## config.mk

```make
export PLATFORM = asap7
export DESIGN_NAME = fetch_decode_queue
export DESIGN_NICKNAME = d
export VERILOG_FILES = /design/src/rtl/fetch_decode_queue.sv
export SDC_FILE = /design/constraint.sdc
export NUM_CORES = 1
export LEC_CHECK = 0
export BUFFER_PORTS_ARGS = -buffer_cell BUFx2_ASAP7_75t_R
export CORE_ASPECT_RATIO = 1.5
export CORE_MARGIN = 1
export CORE_UTILIZATION = 35
export CORNER = TC
export CTS_CLUSTER_SIZE = 10
export DETAILED_ROUTE_END_ITERATION = 12
export GPL_ROUTABILITY_DRIVEN = 0
export PLACE_DENSITY = 0.56
export SLEW_MARGIN = 20
export SYNTH_ARGS = -nofsm -noshare
export SYNTH_HDL_FRONTEND = slang
export SYNTH_SLANG_ARGS = --single-unit
export TNS_END_PERCENT = 50
```

## constraint.sdc

```tcl
# times in ps, capacitances in fF
create_clock -name clk -period 651 [get_ports clk]
set_input_delay 32.55 -clock clk [delete_from_list [all_inputs] [get_ports clk]]
set_output_delay 32.55 -clock clk [all_outputs]
set_load 1 [all_outputs]
```

## src/rtl/fetch_decode_queue.sv

```systemverilog
// Fetch->decode packet queue: circular FIFO between ifetch and decode.
// A redirect flush empties it so no wrong-path packet reaches decode.
module fetch_decode_queue #(
  parameter int DEPTH   = 4,
  parameter int PC_W    = 32,
  parameter int INSTR_W = 32
) (
  input  logic                       clk,
  input  logic                       rst_n,
  input  logic                       must_flush,
  input  logic                       valid_i,
  output logic                       ready_o,
  input  logic [PC_W-1:0]            pc_i,
  input  logic [INSTR_W-1:0]         instr_i,
  input  logic                       taken_i,
  input  logic                       invalid_i,
  output logic                       valid_o,
  input  logic                       ready_i,
  output logic [PC_W-1:0]            pc_o,
  output logic [INSTR_W-1:0]         instr_o,
  output logic                       taken_o,
  output logic                       invalid_o,
  output logic [$clog2(DEPTH):0]     count_o,
  output logic                       overflow_err_o
);

  localparam int AW = $clog2(DEPTH);
  localparam int CW = AW + 1;

  typedef struct packed {
    logic [PC_W-1:0]    pc;
    logic [INSTR_W-1:0] instr;
    logic               taken;
    logic               invalid;
  } pkt_t;

  pkt_t          r_mem [DEPTH];
  logic [AW-1:0] r_wr;
  logic [AW-1:0] r_rd;
  logic [CW-1:0] r_cnt;
  logic          r_ovf;

  logic          w_full;
  logic          w_push;
  logic          w_pop;
  pkt_t          w_head;

  assign w_full  = (r_cnt == CW'(DEPTH));
  // rst_n is active-high here; hold ready low while it is asserted
  assign ready_o = ~rst_n & ~w_full & ~must_flush;
  assign valid_o = (r_cnt != '0) & ~must_flush;
  assign w_push  = valid_i & ready_o;
  assign w_pop   = valid_o & ready_i;

  assign w_head    = r_mem[r_rd];
  assign pc_o      = w_head.pc;
  assign instr_o   = w_head.instr;
  assign taken_o   = w_head.taken;
  assign invalid_o = w_head.invalid;
  assign count_o        = r_cnt;
  assign overflow_err_o = r_ovf;

  always_ff @(posedge clk) begin
    if (w_push) begin
      r_mem[r_wr] <= '{pc: pc_i, instr: instr_i,
                       taken: taken_i, invalid: invalid_i};
    end
  end

  always_ff @(posedge clk or posedge rst_n) begin
    if (rst_n) begin
      r_wr  <= '0;
      r_rd  <= '0;
      r_cnt <= '0;
    end else if (must_flush) begin
      r_wr  <= '0;
      r_rd  <= '0;
      r_cnt <= '0;
    end else begin
      if (w_push) r_wr <= r_wr + AW'(1);
      if (w_pop)  r_rd <= r_rd + AW'(1);
      if (w_push && !w_pop)
        r_cnt <= r_cnt + CW'(1);
      else if (w_pop && !w_push)
        r_cnt <= r_cnt - CW'(1);
    end
  end

  // Diagnostic only: upstream stalls, nothing is lost
  always_ff @(posedge clk or posedge rst_n) begin
    if (rst_n)
      r_ovf <= 1'b0;
    else if (valid_i && w_full && !must_flush)
      r_ovf <= 1'b1;
  end

endmodule
```

==> results.toml, run 1 <==
[synth]
yosysWarnings = 1
synth_area_per_cell_um2 = 0.1318
seq_area_frac_synth = 0.4475
synth_cell_types = 31
synth-main-ff-cell = "DFFHQNx1"
synthCells = 1357
synthesis.area_um2 = 178.8
ys_async_sr_fraction = 0.02941
ys_ff_latch = 272

[clock_tree]
h-tree-depth = 1
cts_buffers = 31
root_buffer = "BUFx8"
clock_sinks = 272
clk_pin_slew_ps = 12
clock_latency_ps = 98
cts_tree = "done"
cts_buffer_depth = 3

[cells_and_area]
multi_input_area_um2 = 84.61
area_delta_synth_final_pct = 21.31
drive_gt1_frac = 0.4453
layoutNonFillerInstCount = 1931
final_nets = 1796
num_antenna_cells = 0
final_core_util = 0.4278
seqCellArea_um2 = 80.02
num-fill-cells = 2545

[setup_path]
r2r-start = "count_o[0]"
cp-start-kind = "register"
criticalPathCategory = "reg -> out"
rr_endpoint = "r_mem[0][31]"
required_ps = 618
worstRegToRegCells = 7
crit_path_max_fanout = 159
end_kind = "output port"
rrSetupSlack_ps = 220
arrival_ps = 448

[min_path]
hp-class = "in -> reg"
holdPathStages = 4
hold_path_end = "count_o[2]"
holdCritStartpoint = "must_flush"

[floorplanning]
start_util = 0.3526
die_h_um = 29.68
fp.dieW_um = 20.46
pin_count = 143
dieArea_um2 = 607.2
core-area_um2 = 507.1
rows = 102

[pwr]
leakagePower_nw = 204.2
irDropWorstVdd_v = 0.002576
pwr_density_cell_nw_per_um2 = 7083

[drt]
wl_m3_um = 1954
wl_m2_um = 1534
routed_wl_um = 3882
drtAntennaViolNets = 0
via_per_inst = 6.491
wl_per_cell_um = 2.010
dr_total_vias = 12540
dr.pass1.iters = 4
remaining_drc_errors = 0
dr_wl_m4_um = 290
drt_iter0_drc = 197

[flow_run]
maxCapViolations = 0

[sta]
period_needed_ps = 480.9
setup_ws_ps = 170.1
worst-slew-pin-transition_ps = 248.2
slew_headroom = 0.2245
max_freq_ghz = 2.079
fin_skew_ps = 10.54
slew_violations = 0
rsz0062_at_grt = "false"
fin_crit_sh = 0.7387
setup_viol = 0
hold_viol_final = 0
setup-tns-final_ps = 0

[grt]
grt_pass1_vias = 12180
m2_usage = 0.1661
m3_usage = 0.1658
overflow = 0
grt_start_max_net_pins = 160
grt_busiest_layer = "M2"
grt_pass1_wl_um = 6048
gr-usage-m4 = 0.02100
track_usage = 0.07648

[run_status]
outcome = "completed"

[placement]
hpwl_um = 2174
io_buffers = 142
placedCellCount = 1621
post-place-ws_ps = 253.2
==> worst max path at each step <==
stage                     depth (start not counted)      endpoint       start  slack [ps]
after floorplan                                   8  r_mem[3][35]  count_o[1]         372
after global placement                            6  r_mem[0][37]  count_o[0]         259
after detailed placement                          5  r_mem[0][37]  count_o[0]         253
after CTS                                         6   instr_o[29]     r_rd[0]         168
after global routing                              6      pc_o[10]     r_rd[0]         153
final                                             6   instr_o[29]     r_rd[0]         170
==> kinds of logic after synthesis <==
logic type      count (synthesis)  synth area share
compound gates                470            0.2592
simple gates                  426            0.2113
flops                         272            0.4475
buf+inv                       185           0.07917
xor+xnor                        3          0.002691
other cells                     1         0.0002446
==> layout make-up <==
class	count	area share
Multi-Input combinational cell	899	0.3900
Sequential cell	272	0.3688
Timing Repair Buffer	433	0.1493
Clock buffer	34	0.04483
Tap cell	204	0.02742
Inverter	80	0.01653
Tie cell	8	0.001613
Clock inverter	1	0.001479
==> power by group <==
part / internal (W) / switching, W
registers: 0.000633 / 0.0000636
clock network: 0.000314 / 0.000197
logic: 0.000204 / 0.000124
total: 0.00115 / 0.000385
==> state kept, by name (all words and copies together) (netlist names) <==
register        flops
count_o             3
overflow_err_o      1
r_mem             264
r_rd                2
r_wr                2
==> per-layer routing <==
| layer | share of wire | up-vias |
|---|---|---|
| M7 | 0 | - |
| M6 | 0 | 0 |
| M5 | 0.026 | 0 |
| M4 | 0.075 | 100 |
| M3 | 0.50 | 461 |
| M2 | 0.40 | 6787 |
| M1 | - | 5187 |
==> synth_stat cells, types with 2 or more instances <==
master / count / share of area
AND2x2: 69 / 0.034
AND3x1: 4 / 0.0020
AND4x1: 5 / 0.0029
AO21x1: 247 / 0.12
AO21x2: 86 / 0.049
BUFx12f: 10 / 0.015
BUFx2: 48 / 0.020
BUFx3: 40 / 0.020
BUFx6f: 6 / 0.0049
DFFASRHQNx1: 8 / 0.017
DFFHQNx1: 264 / 0.43
INVx1: 78 / 0.019
NAND2x1: 68 / 0.033
NAND2x2: 2 / 0.0016
NOR2x1: 200 / 0.098
OA211x2: 69 / 0.045
OAI21x1: 66 / 0.043
OR2x2: 66 / 0.032
OR3x1: 4 / 0.0020
OR4x1: 3 / 0.0017
OR5x1: 2 / 0.0013
XNOR2x2: 3 / 0.0027
==> cells in the final DEF (no fill, tap or decap), drive strengths merged, types with 5 or more instances in the layout <==
cell type  synthesis  routed
AND4               5       5
BUF              105     467
AO21             333     333
AND2              69      69
DFFHQN           264     264
TIEHI              1       8
NAND2             70      70
OAI21             66      66
AND3               5       5
DFFASRHQN          8       8
NOR2             200     200
INV               80      80
OA211             69      69
OR2               66      66
==> metrics by stage <==
step / hold WS [ps] / total power (W) / area (um^2)
floorplan: 22.27 / 0.0009219 / 179.1
global placement: 48.61 / 0.0009842 / 186.8
detailed placement: 48.22 / 0.0009857 / 186.8
CTS: 1.088 / 0.001547 / 216.9
global route: 2.047 / 0.001584 / 216.9
finish: 7.564 / 0.001537 / 216.9
==> critical path, cell delays in order (launching register included) <==
cell and delay [ps]:
DFFASRHQNx1 69, BUFx10 64, BUFx3 83, OR2x2 44, OAI21x1 11, AO21x1 28
BUFx2 23
==> repair_timing <==
action	in CTS	in global routing
gates resized for setup	0	0
setup buffers	0	0
hold buffers	275	0
hold endpoints to repair	278	0
Note: power is estimated with default switching activity, not from simulation.
==> run 2: changes to the inputs <==
--- a/config.mk
+++ b/config.mk
@@ -5,6 +5,7 @@
 export SDC_FILE = /design/constraint.sdc
 export NUM_CORES = 1
 export LEC_CHECK = 0
+export ABC_AREA = 1
 export BUFFER_PORTS_ARGS = -buffer_cell BUFx2_ASAP7_75t_R
 export CORE_ASPECT_RATIO = 1.5
 export CORE_MARGIN = 1
@@ -13,7 +14,7 @@
 export CTS_CLUSTER_SIZE = 10
 export DETAILED_ROUTE_END_ITERATION = 12
 export GPL_ROUTABILITY_DRIVEN = 0
-export PLACE_DENSITY = 0.56
+export PLACE_DENSITY = 0.58
 export SLEW_MARGIN = 20
 export SYNTH_ARGS = -nofsm -noshare
 export SYNTH_HDL_FRONTEND = slang
==> constraint.sdc (replaced) <==
# times in ps, capacitances in fF
create_clock -name clk -period 410 [get_ports clk]
set_input_delay 20.5 -clock clk [delete_from_list [all_inputs] [get_ports clk]]
set_output_delay 20.5 -clock clk [all_outputs]
set_load 1 [all_outputs]
==> run 2 against run 1 <==
Against the previous run:
- the flow now finishes with violations (setup timing)
- routed wire length fell by 4.5%
- synthesized cell count fell by 4.6%
- critical path type unchanged
- synthesized area fell by 4.9%
- final cell count rose by 0.16%
- via count fell by 0.19%
- non-clock buffer count rose by 72
==> results.toml, run 2 <==
[drt]
dr_wl_m4_um = 282
dr.pass1.iters = 4
wl_m3_um = 1827
wl_per_cell_um = 1.917
drt_iter0_drc = 218
remaining_drc_errors = 0
dr_total_vias = 12510
drtAntennaViolNets = 0
routed_wl_um = 3708
wl_m2_um = 1482
via_per_inst = 6.469
routed.top_layer = "M5"

[run_status]
failed_checks = "setup timing"
outcome = "finished with violations"

[setup_path]
end_kind = "output port"
arrival_ps = 433
worstRegToRegCells = 8
cp_slowest_cell = "DFFASRHQNx1"
crit_path_max_fanout = 134
criticalPathCategory = "reg -> out"
r2r-start = "count_o[0]"
crit_top_cell = "AO21x1"
crit_chain = "BUFx10, AO21x1, AO21x1, NAND2x1, BUFx2"
endpoint = "pc_o[31]"
cp-start-kind = "register"
rrSetupSlack_ps = 27
required_ps = 390
worstSetupStartpoint = "r_rd[0]"
critPathMaxStageDelay_ps = 75
rr_endpoint = "r_mem[0][32]"

[placement]
io_buffers = 142
hpwl_um = 2064

[cells_and_area]
regMostFlops = "r_mem"
num-fill-cells = 2293
layout_commonest_cell = "AO21x1"
drive_gt1_frac = 0.3174
final_core_util = 0.4496
final_nets = 1806
layout_common_cells = "532 x AO21x1, 480 x BUFx2, 270 x NOR2x1"
num_antenna_cells = 0
largest_reg_flops = 264
seqCellArea_um2 = 80.02
multi_input_area_um2 = 79.71
area_delta_synth_final_pct = 26.69

[sta]
rsz0062_at_grt = "false"
worst-slew-pin-transition_ps = 302.1
slew_violations = 0
period_needed_ps = 453.7
fin_crit_sh = 1.107
setup_viol = 30
max_freq_ghz = 2.204
setup_ws_ps = -43.74
hold_viol_final = 0
holdWs_ps = 3.045
slew_headroom = 0.05579
fin_skew_ps = 9.754

[synth]
yosysWarnings = 1
synth_cell_types = 21
synth_area_per_cell_um2 = 0.1314
synth_common_cells = "532 x AO21x1, 270 x NOR2x1, 264 x DFFHQNx1, 72 x NAND2x1, 63 x BUFx2"
ys_async_sr_fraction = 0.02941
synth_area_leaders = "DFFHQNx1 45%, AO21x1 27%, NOR2x1 14%"
synthesis.area_um2 = 170.1
ys_ff_latch = 272
yosysTopAreaCell = "DFFHQNx1"
synth-main-ff-cell = "DFFHQNx1"
synthCells = 1294
synth_top_area_frac = 0.4527
seq_area_frac_synth = 0.4705
synth_most_common_cell = "AO21x1"

[grt]
track_usage = 0.07699
overflow = 0
grt_start_max_net_pins = 135
grt_pass1_wl_um = 5941
grt_pass1_vias = 12180

[pwr]
switching_share = 0.2944
leakagePower_nw = 186.8
pwr_density_cell_nw_per_um2 = 15260
clkPwrFrac = 0.245
pwr-share-comb = 0.366
switchingPower_w = 0.0009680
seqPwrFrac = 0.389
irDropWorstVdd_v = 0.005435
p_int_w = 0.002320

[clock_tree]
cts_buffer_depth = 3
clock_latency_ps = 96
cts_tree = "done"
cts_setup_buffers = 0
h-tree-depth = 1
root_buffer = "BUFx8"
clk_pin_slew_ps = 12
cts_buffers = 31
clock_sinks = 272

[floorplanning]
pin_count = 143
fp.dieW_um = 20.00
rows = 99
start_util = 0.3549
core-area_um2 = 479.2
die_h_um = 29.00
dieArea_um2 = 579.8

[flow_run]
maxCapViolations = 0

[min_path]
hp-class = "in -> reg"
run 2: kinds of logic (layout without fill, tap and decap cells):
logic type             after synthesis  after routing  share of synthesized area
AO/OA/AOI/OAI                      541            541                     0.2797
AND/OR/NAND/NOR                    360            360                     0.1890
flip-flops                         272            272                     0.4705
buffers and inverters              120            555                    0.06053
other                                1              8                  0.0002572
run 2: area by class of cell:
class,count,share of cell area
multi-input combinational,901,0.3700
timing repair buffer,505,0.1803
clock buffer,33,0.04480
inverter,16,0.003654
tie,8,0.001624
clock inverter,1,0.001489
sequential,272,0.3714
tap,198,0.02680
run 2: critical path: cells and delay by family (launching register included):
kind                   cells  cell delay, ps
buffers and inverters      2              79
DFF                        1              75
AOI/OAI and AO/OA          2              79
and+or+nand+nor            1              13
run 2: how the worst min path moves through the flow:
| stage | startpoint | to | depth (start not counted) |
|---|---|---|---|
| final | valid_i | r_wr[0] | 6 |
| after global placement | rst_n | overflow_err_o | 2 |
| after floorplan | rst_n | count_o[0] | 1 |
| after CTS | must_flush | overflow_err_o | 3 |
| after global routing | pc_i[30] | r_mem[1][64] | 5 |
| after detailed placement | rst_n | overflow_err_o | 2 |
run 2: power by group through the flow:
| stage | logic, W | registers (W) | clock network, W |
|---|---|---|---|
| after floorplan | 0.000873 | 0.00128 | 0 |
| after global placement | 0.00111 | 0.00130 | 0 |
| after detailed placement | 0.00111 | 0.00130 | 0 |
| after CTS | 0.00121 | 0.00128 | 0.000818 |
| after global routing | 0.00127 | 0.00129 | 0.000847 |
| final | 0.00120 | 0.00128 | 0.000806 |
run 2: stage by stage:
step / cell area, um^2 / instances / total power (W) / setup WS [ps] / TNS [ps]
after floorplan: 170.4 / 1301 / 0.002155 / 124.9 / 0
after global placement: 180.9 / 1564 / 0.002404 / 77.07 / 0
after detailed placement: 180.9 / 1564 / 0.002409 / 73.34 / 0
after CTS: 214.3 / 1919 / 0.003305 / 2.527 / 0
after global routing: 215.4 / 1934 / 0.003409 / 1.515 / 0
final: 215.4 / 1934 / 0.003288 / -43.74 / -842.3
run 2: what timing repair did:
action,4_1_cts,5_1_grt
hold endpoints to repair,280,23
gates resized for setup,0,3
setup endpoints to repair,0,17
hold buffers,321,15
run 2: per-layer routing:
| metal | track usage | up-vias |
|---|---|---|
| M7 | 0 | - |
| M6 | 0 | 0 |
| M5 | 0.01953 | 0 |
| M4 | 0.01738 | 95 |
| M3 | 0.1657 | 522 |
| M2 | 0.1703 | 6709 |
| M1 | - | 5185 |
==> run 3: changes to the inputs <==
--- a/config.mk
+++ b/config.mk
@@ -9,12 +9,12 @@
 export BUFFER_PORTS_ARGS = -buffer_cell BUFx2_ASAP7_75t_R
 export CORE_ASPECT_RATIO = 1.5
 export CORE_MARGIN = 1
-export CORE_UTILIZATION = 35
+export CORE_UTILIZATION = 50
 export CORNER = TC
 export CTS_CLUSTER_SIZE = 10
 export DETAILED_ROUTE_END_ITERATION = 12
 export GPL_ROUTABILITY_DRIVEN = 0
-export PLACE_DENSITY = 0.58
+export PLACE_DENSITY = 0.76
 export SLEW_MARGIN = 20
 export SYNTH_ARGS = -nofsm -noshare
 export SYNTH_HDL_FRONTEND = slang
==> run 3 against run 2 <==
Against the previous run:
- the run now ends clean
- first-iteration DRC count increased by 33%
- worst hold slack worse by 1.2 ps
- clock-buffer cell count unchanged
- non-clock buffer count fell by 8
- highest routed layer unchanged
- clock skew increased by 1.1 ps
- sequential power about the same
- clock power is 0.7% higher
- total power up 0.28%
- routed wire length is 2.6% lower
- utilization rose by 19 points
- setup slack better by 55 ps
- combinational power hardly changed
==> results.toml, run 3 (synthesized netlist as in run 2, its figures left out) <==
[floorplanning]
rows = 83
die_h_um = 24.59
fp.dieW_um = 17.06
dieArea_um2 = 419.4
start_util = 0.5055
pin_count = 143
core-area_um2 = 336.4

[cells_and_area]
num-fill-cells = 1602
final_nets = 1798
regMostFlops = "r_mem"
area_delta_synth_final_pct = 25.57
layout_common_cells = "532 x AO21x1, 480 x BUFx2, 270 x NOR2x1"
num_antenna_cells = 0
fin_area_um2 = 213.6
multi_input_area_um2 = 79.71
drive_gt1_frac = 0.3146
layout_commonest_cell = "AO21x1"
largest_reg_flops = 264
seqCellArea_um2 = 80.02

[setup_path]
critPathMaxStageDelay_ps = 86
required_ps = 495
crit_path_max_fanout = 82
cp-start-kind = "register"
path_depth = 7
criticalPathCategory = "reg -> reg"
crit_chain = "NAND2x2, OAI21x1, NOR2x2, AND3x1, BUFx24, NOR2x1, AO21x1"
crit_buf_inv = 1
worstRegToRegCells = 7
cp_slowest_cell = "DFFASRHQNx1"
end_kind = "register"
critPathTopFamily = "simple AND/OR/NAND/NOR gates"
arrival_ps = 484

[sta]
hold_viol_final = 0
fin_crit_sh = 0.9728
setup_viol = 0
setup-tns-final_ps = 0
rsz0062_at_grt = "false"
fin_skew_ps = 10.86
worst-slew-pin-transition_ps = 238.6
slew_violations = 0
slew_headroom = 0.2543
period_needed_ps = 398.9
max_freq_ghz = 2.507

[min_path]
holdPathStages = 5
hp-class = "in -> reg"

[flow_run]
maxCapViolations = 0

[pwr]
seqPwrFrac = 0.389
p_int_w = 0.002319
clkPwrFrac = 0.246
pwr_density_cell_nw_per_um2 = 15440
leakagePower_nw = 184.3
switching_share = 0.2967
pwr-share-comb = 0.365
irDropWorstVdd_v = 0.007631
switchingPower_w = 0.0009781

[drt]
dr_wl_m4_um = 296
remaining_drc_errors = 0
wl_per_cell_um = 1.905
wl_m2_um = 1305
dr_total_vias = 12790
drt_iter0_drc = 291
via_per_inst = 6.747
routed_wl_um = 3610
dr.pass1.iters = 4
drtAntennaViolNets = 0
wl_m3_um = 1900

[grt]
gr-usage-m4 = 0.02348
grt_busiest_layer = "M3"
overflow = 0
m2_usage = 0.2152
track_usage = 0.1017
grt_pass1_vias = 12440
grt_start_max_net_pins = 135
m3_usage = 0.2264
grt_pass1_wl_um = 5804

[placement]
place_area_um2 = 178.9
io_buffers = 142
hpwl_um = 1936

[clock_tree]
clk_pin_slew_ps = 13
h-tree-depth = 1
cts_tree = "done"
cts_buffer_depth = 3
root_buffer = "BUFx8"
cts_buffers = 31
clock_latency_ps = 98
clock_sinks = 272

[run_status]
outcome = "completed"
==> run 3: cell types whose count changed in the layout (fill, tap and decap cells not counted), sizes merged <==
| cell | change |
|---|---|
| BUF | -8 |
| INV | +1 |
==> run 3: what timing repair did <==
| item | in CTS | in global routing |
|---|---|---|
| setup buffers | 0 | 0 |
| setup endpoints to repair | 0 | 1 |
| hold buffers | 314 | 22 |
| hold endpoints to repair | 280 | 24 |
| gates resized for setup | 0 | 1 |
==> run 3: final timing paths <==
check                       startpoint             end  slack [ps]
max in group asynchronous        rst_n         r_rd[1]         363
min in group asynchronous        rst_n  overflow_err_o          22
min reg2reg                r_mem[0][3]     r_mem[0][3]          71
min                         instr_i[0]     r_mem[3][2]           2
max                         count_o[0]    r_mem[0][38]          11
max reg2reg                 count_o[0]    r_mem[0][38]          11
==> run 3: power by group through the flow <==
stage	registers, W	clock network, W	logic, W
6_report	0.00128	0.000812	0.00120
5_1_grt	0.00129	0.000842	0.00126
4_1_cts	0.00128	0.000817	0.00119
3_5_place_dp	0.00130	0	0.00110
3_3_place_gp	0.00130	0	0.00109
2_1_floorplan	0.00128	0	0.000873
==> run 3: cell type report <==
cell class,instances,share of cell area
sequential,272,0.3747
multi-input combinational,901,0.3733
timing repair buffer,497,0.1768
clock buffer,33,0.04520
tap,166,0.02267
inverter,16,0.003550
clock inverter,2,0.002185
tie,8,0.001639
==> run 3: worst min-delay path, stage by stage <==
cell and delay, ps:
BUFx2 15, BUFx2 18, BUFx2 18, BUFx2 20, AO21x1 21
==> run 3: routing by layer <==
| metal | part of all wire | vias to the layer above |
|---|---|---|
| M1 | - | 5170 |
| M2 | 0.36 | 6905 |
| M3 | 0.53 | 612 |
| M4 | 0.082 | 99 |
| M5 | 0.030 | 0 |
| M6 | 0 | 0 |
| M7 | 0 | - |
==> run 3: through the flow <==
step	setup WS, ps	utilization	instances	hold WS (ps)	total power (W)
6_report	11.14	0.6348	1895	1.796	0.003297
5_1_grt	4.627	0.6348	1895	0.04391	0.003399
4_1_cts	16.81	0.6299	1873	-48.92	0.003293
3_5_place_dp	69.63	0.5318	1524	42.13	0.002399
3_3_place_gp	76.04	0.5318	1524	41.63	0.002390
2_1_floorplan	124.9	-	1301	16.08	0.002155
